--- config.mk ---
export PLATFORM = ihp-sg13g2
export DESIGN_NAME = serial_adder_ctrl
export DESIGN_NICKNAME = d
export VERILOG_FILES = /design/src/rtl/serial_adder_ctrl.sv
export SDC_FILE = /design/constraint.sdc
export NUM_CORES = 1
export LEC_CHECK = 0
export ABC_AREA = 0
export BUFFER_PORTS_ARGS = -buffer_cell sg13g2_buf_2
export CORE_MARGIN = 35
export CORE_UTILIZATION = 55
export DETAILED_ROUTE_END_ITERATION = 8
export GPL_ROUTABILITY_DRIVEN = 1
export GPL_TIMING_DRIVEN = 1
export PLACE_DENSITY = 0.89
export SLEW_MARGIN = 20
export SYNTH_ARGS = -nofsm -noshare
export SYNTH_HDL_FRONTEND = slang
export SYNTH_SLANG_ARGS = --single-unit
--- constraint.sdc ---
create_clock -name clk -period 0.9 [get_ports clk]
set_input_delay 0.18 -clock clk [delete_from_list [all_inputs] [get_ports clk]]
set_output_delay 0.18 -clock clk [all_outputs]
set_load 0.005 [all_outputs]
--- src/rtl/serial_adder_ctrl.sv ---
// -----------------------------------------------------------------------------
// serial_adder_ctrl
//   Bit-serial addition sequencer. A request captures two WIDTH-bit operands
//   and a carry-in. One full-adder cell is then used for WIDTH cycles, LSB
//   first, with the carry held in a register between bits. The result is
//   registered at completion and held until the next completion.
//
//   Optional feature: define SERIAL_ADD_OVF_EN to add the signed-overflow
//   output ovf. With the macro undefined, the port and its logic are absent.
//
// Ports
//   clk    in   1      rising-edge clock
//   rst_n  in   1      asynchronous active-low reset
//   start  in   1      request; sampled only while idle
//   a, b   in   WIDTH  operands, captured when start is accepted
//   cin    in   1      carry-in, captured when start is accepted
//   busy   out  1      addition in progress
//   done   out  1      one-cycle completion pulse
//   sum    out  WIDTH  registered result
//   cout   out  1      registered carry-out
//   ovf    out  1      registered signed overflow (SERIAL_ADD_OVF_EN only)
// -----------------------------------------------------------------------------
module serial_adder_ctrl #(
  parameter int unsigned WIDTH = 8
) (
  input  logic             clk,
  input  logic             rst_n,
  input  logic             start,
  input  logic [WIDTH-1:0] a,
  input  logic [WIDTH-1:0] b,
  input  logic             cin,
  output logic             busy,
  output logic             done,
  output logic [WIDTH-1:0] sum,
  output logic             cout
`ifdef SERIAL_ADD_OVF_EN
  ,
  output logic             ovf
`endif
);

  localparam int unsigned CNT_W = (WIDTH > 1) ? $clog2(WIDTH) : 1;
  localparam logic [CNT_W-1:0] LAST_BIT = CNT_W'(WIDTH - 1);

  typedef enum logic {
    S_IDLE = 1'b0,
    S_RUN  = 1'b1
  } state_e;

  state_e             state_q, state_d;
  logic [WIDTH-1:0]   a_sh_q, a_sh_d;
  logic [WIDTH-1:0]   b_sh_q, b_sh_d;
  logic [WIDTH-1:0]   s_sh_q, s_sh_d;
  logic               carry_q, carry_d;
  logic [CNT_W-1:0]   cnt_q, cnt_d;
  logic               busy_q, busy_d;
  logic               done_q, done_d;
  logic [WIDTH-1:0]   sum_q, sum_d;
  logic               cout_q, cout_d;
`ifdef SERIAL_ADD_OVF_EN
  logic               ovf_q, ovf_d;
`endif

  logic               accept_c;
  logic               last_c;
  logic               cell_sum_c;
  logic               cell_cout_c;
  logic [WIDTH-1:0]   s_shift_c;

  // Shared single-bit full-adder cell and the shifted partial sum it feeds.
  always_comb begin
    cell_sum_c  = a_sh_q[0] ^ b_sh_q[0] ^ carry_q;
    cell_cout_c = (a_sh_q[0] & b_sh_q[0]) | (a_sh_q[0] & carry_q) | (b_sh_q[0] & carry_q);
    s_shift_c   = {cell_sum_c, s_sh_q[WIDTH-1:1]};
    accept_c    = (state_q == S_IDLE) && start;
    last_c      = (state_q == S_RUN) && (cnt_q == LAST_BIT);
  end

  // State register and all datapath/output flops.
  always_ff @(posedge clk or negedge rst_n) begin
    if (!rst_n) begin
      state_q <= S_IDLE;
      a_sh_q  <= '0;
      b_sh_q  <= '0;
      s_sh_q  <= '0;
      carry_q <= 1'b0;
      cnt_q   <= '0;
      busy_q  <= 1'b0;
      done_q  <= 1'b0;
      sum_q   <= '0;
      cout_q  <= 1'b0;
`ifdef SERIAL_ADD_OVF_EN
      ovf_q   <= 1'b0;
`endif
    end else begin
      state_q <= state_d;
      a_sh_q  <= a_sh_d;
      b_sh_q  <= b_sh_d;
      s_sh_q  <= s_sh_d;
      carry_q <= carry_d;
      cnt_q   <= cnt_d;
      busy_q  <= busy_d;
      done_q  <= done_d;
      sum_q   <= sum_d;
      cout_q  <= cout_d;
`ifdef SERIAL_ADD_OVF_EN
      ovf_q   <= ovf_d;
`endif
    end
  end

  // Next-state logic.
  always_comb begin
    state_d = state_q;
    unique case (state_q)
      S_IDLE:  if (start)  state_d = S_RUN;
      S_RUN:   if (last_c) state_d = S_IDLE;
      default: state_d = S_IDLE;
    endcase
  end

  // Datapath and registered-output next values.
  always_comb begin
    a_sh_d  = a_sh_q;
    b_sh_d  = b_sh_q;
    s_sh_d  = s_sh_q;
    carry_d = carry_q;
    cnt_d   = cnt_q;
    busy_d  = busy_q;
    done_d  = 1'b0;
    sum_d   = sum_q;
    cout_d  = cout_q;
`ifdef SERIAL_ADD_OVF_EN
    ovf_d   = ovf_q;
`endif

    if (accept_c) begin
      a_sh_d  = a;
      b_sh_d  = b;
      s_sh_d  = '0;
      carry_d = cin;
      cnt_d   = '0;
      busy_d  = 1'b1;
    end

    if (state_q == S_RUN) begin
      a_sh_d  = {1'b0, a_sh_q[WIDTH-1:1]};
      b_sh_d  = {1'b0, b_sh_q[WIDTH-1:1]};
      s_sh_d  = s_shift_c;
      carry_d = cell_cout_c;
      cnt_d   = cnt_q + CNT_W'(1);
      if (last_c) begin
        sum_d  = s_shift_c;
        cout_d = cell_cout_c;
        done_d = 1'b1;
        busy_d = 1'b0;
`ifdef SERIAL_ADD_OVF_EN
        // carry_q here is the carry into the MSB; cell_cout_c is the carry out.
        ovf_d  = carry_q ^ cell_cout_c;
`endif
      end
    end
  end

  assign busy = busy_q;
  assign done = done_q;
  assign sum  = sum_q;
  assign cout = cout_q;
`ifdef SERIAL_ADD_OVF_EN
  assign ovf  = ovf_q;
`endif

endmodule

# Word level (Yosys, flattened, before mapping)
# Index checks and enable logic that the tools add are counted.
[word_totals] ff_bits=40 out_inout_bits=11 wordCells=42
[op_classes] n_reduce_logical=4 n_eq_ne=1 addsub=1 bitwise_logic=8 muxes=18
[op_table] operator="$mux W8" n=6
[op_table] operator="$mux W1" n=9
[op_table] operator="$mux W3" n=2
[op_table] operator="$add A3 B1 Y3 const B" n=1
[op_table] operator="$and A1 B1 Y1" n=3
[op_table] operator="$eq A3 B3 Y1 const B" n=1
[op_table] operator="$logic_and A1 B1 Y1" n=2
[op_table] operator="$or A1 B1 Y1" n=2
[op_table] operator="$pmux W1 S2" n=1
[op_table] operator="$reduce_and A2 Y1" n=1
[op_table] operator="$reduce_bool A2 Y1" n=1
[op_table] operator="$xor A1 B1 Y1" n=2
[op_table] operator="$not A1 Y1" n=1

# Logic depth before layout (Yosys ltp)
# Gate-level depths: netlist of run 1.
[logic_depth] word_depth=5 ltp_mapped=6

# Least setup slack after synthesis of run 1
# Ideal clock, no wire load.
[synth_timing] kind="register -> register" startpoint="register state_q" endpoint="register busy_q, in the netlist busy" setup_ns=0.118 path_buffers=3 path_stages_with_launch=7 slack_ns=0.162 arrival_ns=0.620 path_cell_list="dfrbpq_1 buf_8 nand4_1 buf_4 buf_8 a22oi_1 inv_1"
[synth_via] elab_chain_len=5 elab_cells_between_ends=6
[synth_rtl] element="from (decl)" line="50" source="state_e state_q, state_d;"
[synth_rtl] element="from (signal assigned)" line="96" source="state_q <= state_d;"
[synth_rtl] element="$not A1 Y1" line="75" source="accept_c = (state_q == S_IDLE) && start;"
[synth_rtl] element="$logic_and A1 B1 Y1" line="75"
[synth_rtl] element="$mux W1" line="137" source="if (accept_c) begin"
[synth_rtl] element="$mux W1" line="152" source="if (last_c) begin"
[synth_rtl] element="$mux W1 *" line="146" source="if (state_q == S_RUN) begin"
[synth_rtl] element="net busy_d" line="56" source="logic busy_q, busy_d;"
[synth_rtl] element="to (signal assigned)" line="102" source="busy_q <= busy_d;"
[synth_rtl] element="to (decl)" line="56"
# The timed path passes the listed nets; every way through them passes the cells marked *.
# A chain may end at the register's enable or synchronous reset.

# Worst setup path after layout of run 1
[layout_timing] startpoint="register cnt_q[1]" endpoint="register cout_q, in the netlist cout"
[layout_via] elab_chain_len=3
[layout_rtl] element="from (decl)" line="55" source="logic [CNT_W-1:0] cnt_q, cnt_d;"
[layout_rtl] element="from (signal assigned)" line="101" source="cnt_q <= cnt_d;"
[layout_rtl] element="$eq A3 B3 Y1" line="76" source="last_c = (state_q == S_RUN) && (cnt_q == LAST_BIT);"
[layout_rtl] element="$logic_and A1 B1 Y1" line="76"
[layout_rtl] element="$reduce_and A2 Y1 (no line)"
[layout_rtl] element="to (signal assigned)" line="105" source="cout_q <= cout_d;"
[layout_rtl] element="to (decl)" line="59" source="logic cout_q, cout_d;"
# Every way passes these cells.

==> out/results.tsv, run 1 <==
metric	value	unit
worstPathRequired	0.99	ns
critical_path.cell_chain	nand4_1 -> buf_4 -> buf_1 -> o21ai_1	
grtUsagemetal2	9.862	%
crit_fanout	7	
skew	0.005780	ns
gr-usage-all-layers	3.680	%
synth_comb_area_leader	compound AO/OA/AOI/OAI gates	
crit_cells	4	
critPathKind	reg2reg	
synth_seq_cells	39	
yosysUniqueCellTypes	20	
cts_buffers	9	
synth_top_area_share	60.83	%
fmax	1.234	GHz
tns	0	ns
htreeDepth	3	
antenna_found_initial	0	
syn_inst	169	
multi_input_comb_area	1029	um2
setup_viol	0	
cp-end-kind	flop	
synth_area_leaders	dfrbpq_1 61%, o21ai_1 7.8%, nand2_1 5.8%, a21oi_1 4.6%, and2_1 4.0%	
clock-sinks	39	
arrival	0.91	ns
rsz0062_at_grt	false	
syn-cell-area	3141	um2
synthMuxAreaShare	3.466	%
grt_pass1_vias	1339	
crit_buf_inv	2	
die-area	21190	um2
tightest_slew	0.1842	ns
drt_wl_total	5623	um
grt_pass1_wl	8697	um
syn2layout_area_growth	16.46	%
regArea	1912	um2
slew_violations	0	
drv_fanout	0	
clock-root-buffer	buf_4	
ant_nets	0	
cpMaxStageDelayCell	dfrbpq_1	
grtUsagemetal3	5.315	%
synth_area_per_cell	18.58	um2
worst-r2r-cell-count	4	
clock_latency	0.22	ns
whs_path_depth	3	
drt_iter0_drc	72	
leakagePower	0.1331	uW
top_usage_layer	Metal2	
place_area	3513	um2
slew_headroom	92.66	%
clkTransAtPathRegs	0.04	ns
num_rows	19	
slowest_delay	0.22	ns
die_height	145.6	um
avgRoutedWirePerCell	24.99	um
synth_area_leader_cell	dfrbpq_1	
syn_nets	189	
total_power	5445	uW
detailed_place_hpwl	4426	um
grt-ovfl-total	0	
start_util	58.03	%
place.port_buffers	30	
peakVddDrop	0.01046	V
synth-compound-area-share	14.73	%
via_count	1288	
fill_cells	258	
core	5412	um2
yosysSeqAreaShare	60.83	%
globalplace.congestion	0.4996	
vias_per_cell	5.724	
fin_crit	0.8107	ns
fin_crit_sh	90.07	%
outcome	finished clean	
grt_max_degree	9	
synth-xor-area-share	1.849	%
power.density	1489	nW/um2
firstDrtPassIters	4	
cp-start-kind	flop	
drc_errors	0	
cp_top_family	buffers and inverters	
max-cap-violations	0	
die_x	145.6	um
fin_area	3658	um2
nets	246	
final-hold-violation-count	0	
io_pins	31	
cts_tree	done	
yosys.area_share.simple	12.71	%
hp-class	in2reg	
dp.cells	215	
instances_no_fill	225	
ys_warn_count	1	
metal4_usage	0	%
tapCellCount	0	
clockBufferDepth	2	
diodes	0	
drive_above_1_share	22.22	%
## final timing paths
check,endpoint,startpoint,slack [ns]
setup / recovery,cout$_DFFE_PN0P_,cnt_q[1]$_DFFE_PN0P_,0.09
setup reg to reg,cout$_DFFE_PN0P_,cnt_q[1]$_DFFE_PN0P_,0.09
hold reg to reg,sum[2]$_DFFE_PN0P_,sum[2]$_DFFE_PN0P_,0.29
hold / removal,b_sh_q[7]$_DFFE_PN0P_,b[7],0.15
min in group asynchronous,s_sh_q[7]$_DFFE_PN0P_,rst_n,0.19
max in group asynchronous,cnt_q[0]$_DFFE_PN0P_,rst_n,0.44
## layout by cell type, fill, tap and decap left out, types with 2 or more instances in the layout
master	n
buf_4	12
xnor2_1	3
nand3_1	5
dfrbpq_1	38
o21ai_1	27
buf_2	34
a21o_1	4
a22oi_1	2
and2_1	14
nor3_1	3
nand2_1	25
mux2_1	6
buf_1	21
a21oi_1	16
inv_2	2
inv_1	8
## cell type report
type                            count  area share, %
Timing Repair Buffer               59          14.43
Sequential cell                    39          52.28
Inverter                            9          1.438
Multi-Input combinational cell    108          28.12
Clock inverter                      1         0.1488
Clock buffer                        9          3.571
## synthesized netlist by cell type
cell type / instances
a21o_1: 4
a21oi_1: 16
a22oi_1: 2
and2_1: 14
buf_1: 2
buf_2: 8
buf_4: 1
buf_8: 2
dfrbpq_1: 39
inv_1: 7
inv_2: 2
mux2_1: 6
nand2_1: 25
nand3_1: 5
nand4_1: 1
nor2_1: 1
nor3_1: 3
o21ai_1: 27
xnor2_1: 3
xor2_1: 1
## logic make-up after synthesis
logic type,count (synthesis)
xor+xnor,4
buf+inv,22
mux,6
flops,39
simple gates,49
compound gates,49
## sequential cells by signal, indices dropped and copies added (netlist names)
signal / flops
a_sh_q: 8
done: 1
cout: 1
carry_q: 1
sum: 8
s_sh_q: 7
cnt_q: 3
busy: 1
state_q: 1
b_sh_q: 8
## layer usage
layer	vias to the layer above	part of all wire, %	wire [um]
Metal4	0	2.0	113
Metal1	711	-	-
Metal3	23	40	2229
Metal5	-	0	0
Metal2	554	58	3279
## worst reg2reg max path, stage by stage (launching register included)
cell	delay (ns)
dfrbpq_1	0.22
nand4_1	0.14
buf_4	0.14
buf_1	0.10
o21ai_1	0.09
## power by group
group / switching [uW] / internal (uW)
combinational: 620 / 571
sequential: 239 / 3290
clock: 360 / 369
## timing repair
item,4_1_cts,5_1_grt
hold endpoints to repair,0,0
setup endpoints to repair,0,9
resized for setup,0,3
setup buffers,0,0
hold buffers,0,0
## through the flow
step	util (%)	worst slack, ns	hold WS (ns)
after floorplan	-	0.1617	0.2626
after global placement	64.90	0.1076	0.2712
after detailed placement	64.90	0.06069	0.2758
after CTS	67.42	0.04855	0.1373
after global routing	67.58	0.01305	0.1335
final	67.58	0.08934	0.1471
No activity file was read; power rests on OpenSTA's default activity.
==> run 2, diff against run 1 <==
RECOVER_POWER = 100   (was not set)
SLEW_MARGIN = not set   (was 20)
==> out/results.tsv, run 2 (synthesis results as in run 1) <==
metric	value	unit
outcome	finished clean	
cp-start-kind	flop	
avgRoutedWirePerCell	24.83	um
firstDrtPassIters	4	
start_util	58.03	%
reg2reg_to	sum[7]$_DFFE_PN0P_	
vias_per_cell	5.698	
crit_fanout	7	
final-hold-violation-count	0	
clock-sinks	39	
skew	0.005825	ns
grt-ovfl-total	0	
fin_crit	0.8182	ns
slew_headroom	91.60	%
fmax	1.222	GHz
detailed_place_hpwl	4426	um
cp_top_family	flip-flops	
cts_tree	done	
whs_path_depth	3	
diodes	0	
cts_buffers	9	
power.density	1494	nW/um2
gr-usage-all-layers	3.680	%
core	5412	um2
grt_pass1_wl	8697	um
holdWs	0.1480	ns
fin_area	3609	um2
die-area	21190	um2
critical_path.cell_chain	nand4_1 -> buf_4 -> inv_1 -> mux2_1	
fin_crit_sh	90.92	%
metal4_length	78	um
peakVddDrop	0.01019	V
arrival	0.92	ns
metal3WireLength	2216	um
syn2layout_area_growth	14.90	%
wl_metal2	3291	um
cpMaxStageDelayCell	dfrbpq_1	
drc_errors	0	
clock-root-buffer	buf_4	
grt_pass1_vias	1339	
nets	246	
drt_wl_total	5586	um
die_x	145.6	um
clkTransAtPathRegs	0.04	ns
slowest_delay	0.23	ns
die_height	145.6	um
regToRegSetupSlack	0.08	ns
slew_violations	0	
tns	0	ns
setup_viol	0	
leakagePower	0.1324	uW
worstPathRequired	1.00	ns
tapCellCount	0	
io_pins	31	
drt_iter0_drc	61	
drv_fanout	0	
cts_setup_buffers	0	
tightest_slew	0.2106	ns
max-cap-violations	0	
hp-class	in2reg	
grt_max_degree	9	
via_count	1282	
place_area	3513	um2
rsz0062_at_grt	false	
mostFrequentLayoutCell	dfrbpq_1	
hp-start	b[7]	
globalplace.congestion	0.4996	
antenna_found_initial	0	
cp-end-kind	flop	
min_to	b_sh_q[7]$_DFFE_PN0P_	
drive_above_1_share	15.11	%
critPathKind	reg2reg	
clock_latency	0.22	ns
rr_startpoint	cnt_q[1]$_DFFE_PN0P_	
final_cell_mix	38 x dfrbpq_1, 36 x buf_1, 27 x o21ai_1	
num_rows	19	
ant_nets	0	
clockBufferDepth	2	
htreeDepth	3	
crit_buf_inv	2	
worst-r2r-cell-count	4	
place.port_buffers	30	
-- run 2: timing repair --
action / in CTS / in global routing
gates resized for setup: 0 / 3
endpoints found under the setup margin: 0 / 9
hold buffers: 0 / 0
-- run 2: power breakdown --
part / total, uW / internal (uW) / switching, uW
clock: 729 / 369 / 360
combinational: 1140 / 523 / 618
sequential: 3520 / 3290 / 237
total: 5390 / 4180 / 1210
-- run 2: metrics by stage --
| stage | instances | worst slack [ns] | power, uW | util, % |
|---|---|---|---|---|
| 5_1_grt | 225 | 0.01593 | 5686 | 66.68 |
| 2_1_floorplan | 169 | 0.1617 | 4306 | - |
| 4_1_cts | 225 | 0.04855 | 5482 | 67.42 |
| 3_3_place_gp | 215 | 0.1076 | 4667 | 64.90 |
| 6_report | 225 | 0.08176 | 5392 | 66.68 |
| 3_5_place_dp | 215 | 0.06069 | 4739 | 64.90 |
-- run 2: worst reg2reg max path: stages (launching register included) --
cell	delay, ns
dfrbpq_1	0.23
nand4_1	0.14
buf_4	0.14
inv_1	0.05
mux2_1	0.15
-- run 2: worst max path at each step --
stage | from | endpoint | slack, ns | cells after the start
5_1_grt | cnt_q[1]$_DFFE_PN0P_ | sum[2]$_DFFE_PN0P_ | 0.02 | 5
4_1_cts | cnt_q[1]$_DFFE_PN0P_ | sum[6]$_DFFE_PN0P_ | 0.05 | 4
2_1_floorplan | state_q$_DFF_PN0_ | busy$_DFF_PN0_ | 0.16 | 6
3_3_place_gp | state_q$_DFF_PN0_ | a_sh_q[4]$_DFFE_PN0P_ | 0.11 | 4
6_report | cnt_q[1]$_DFFE_PN0P_ | sum[7]$_DFFE_PN0P_ | 0.08 | 4
3_5_place_dp | state_q$_DFF_PN0_ | a_sh_q[4]$_DFFE_PN0P_ | 0.06 | 4
-- run 2: final cells by class --
class | instances | area (um2)
fillers | 271 | 1804
repair buffers | 59 | 480.8
inverters | 9 | 50.80
flip-flops and latches | 39 | 1912
clock inverters | 1 | 5.443
multi-input cells | 108 | 1029
clock buffers | 9 | 130.6
-- run 2: layer usage --
layer	GRT usage [%]	vias up	part of all wire (%)
Metal4	0	0	1.4
Metal3	5.315	12	40
Metal1	-	712	-
Metal2	9.862	558	59
Metal5	0	-	0
==> run 3, diff against run 2 <==
==> constraint.sdc (replaced) <==
create_clock -name clk -period 0.9 [get_ports clk]
set_input_delay 0 -clock clk [delete_from_list [all_inputs] [get_ports clk]]
set_output_delay 0 -clock clk [all_outputs]
set_load 0.005 [all_outputs]
==> out/results.tsv, run 3 (synthesis results as in run 1) <==
metric	value	unit
holdWs	0.02193	ns
clockBufferDepth	2	
die_x	145.6	um
antenna_found_initial	0	
gr-usage-all-layers	3.570	%
crit_fanout	7	
drc_errors	0	
place_ws	0.04383	ns
slew_headroom	90.93	%
die_height	145.6	um
tns	0	ns
cts_buffers	9	
drv_fanout	0	
hp-class	in2reg	
via_count	1321	
io_pins	31	
drive_above_1_share	13.72	%
critPathKind	reg2reg	
final_cell_mix	39 x dfrbpq_1, 37 x buf_1, 27 x o21ai_1	
core	5412	um2
detailed_place_hpwl	4314	um
leakagePower	0.1331	uW
regToRegSetupSlack	0.04	ns
peakVddDrop	0.009927	V
setup_ws	0.04070	ns
firstDrtPassIters	4	
cp-start-kind	flop	
tightest_slew	0.2274	ns
num_rows	19	
skew	0.002379	ns
power.density	1486	nW/um2
syn2layout_area_growth	15.94	%
clock-root-buffer	buf_4	
fin_util	67.28	%
nets	247	
drt_iter0_drc	80	
avgRoutedWirePerCell	24.11	um
cts_resized	0	
grt_pass1_vias	1344	
grt_max_degree	9	
diodes	0	
globalplace.congestion	0.4977	
fin_crit	0.8593	ns
arrival	0.96	ns
slew_violations	0	
cts_tree	done	
total_power	5411	uW
mostFrequentLayoutCell	dfrbpq_1	
fin_crit_sh	95.48	%
setup_viol	0	
htreeDepth	3	
final-hold-violation-count	0	
grt-ovfl-total	0	
clock_latency	0.22	ns
outcome	finished clean	
clock-sinks	39	
cp-end-kind	flop	
place.port_buffers	30	
clkTransAtPathRegs	0.04	ns
grt_pass1_wl	8373	um
die-area	21190	um2
fmax	1.164	GHz
start_util	58.03	%
ant_nets	0	
vias_per_cell	5.845	
worstPathRequired	1.00	ns
max-cap-violations	0	
drt_wl_total	5449	um
tapCellCount	0	
## run 3: metal layers
| layer | routed length [um] | GRT usage, % | up-vias |
|---|---|---|---|
| Metal1 | - | - | 709 |
| Metal2 | 3138 | 9.697 | 581 |
| Metal3 | 2193 | 5.053 | 29 |
| Metal4 | 114 | 0 | 2 |
| Metal5 | 2 | 0 | - |
## run 3: final timing paths
| check | from | end | cells past startpoint |
|---|---|---|---|
| min | b[1] | b_sh_q[1]$_DFFE_PN0P_ | 4 |
| max in group asynchronous | rst_n | cnt_q[0]$_DFFE_PN0P_ | 4 |
| min in group asynchronous | rst_n | a_sh_q[4]$_DFFE_PN0P_ | 2 |
| max reg2reg | cnt_q[2]$_DFFE_PN0P_ | cout$_DFFE_PN0P_ | 4 |
| min reg2reg | sum[6]$_DFFE_PN0P_ | sum[6]$_DFFE_PN0P_ | 2 |
| max | cnt_q[2]$_DFFE_PN0P_ | cout$_DFFE_PN0P_ | 4 |
## run 3: report_power, final
part           switching, uW  total [uW]  internal (uW)
sequential               226        3510           3280
clock                    366         735            369
combinational            619        1170            550
total                   1210        5410           4200
## run 3: area by class of cell
class	instances	area [um2]
flip-flops and latches	39	1911
fillers	260	1771
inverters	9	52.62
multi-input cells	108	1029
repair buffers	60	513.5
clock inverters	1	5.443
clock buffers	9	130.6
## run 3: through the flow
stage / instance area [um2] / std cells
CTS: 3660 / 225
detailed placement: 3475 / 212
finish: 3642 / 226
global placement: 3475 / 212
floorplan: 3141 / 169
global route: 3642 / 226
## run 3: critical path, stage by stage (launching register included)
cell and delay (ns):
dfrbpq_1 0.21, nand4_1 0.17, buf_2 0.16, buf_1 0.11
o21ai_1 0.09
## run 3: timing repair
| action | 4_1_cts | 5_1_grt |
|---|---|---|
| endpoints found under the hold margin | 3 | 0 |
| hold buffers | 3 | 0 |
| setup endpoints to repair | 0 | 5 |
| setup buffers | 0 | 1 |
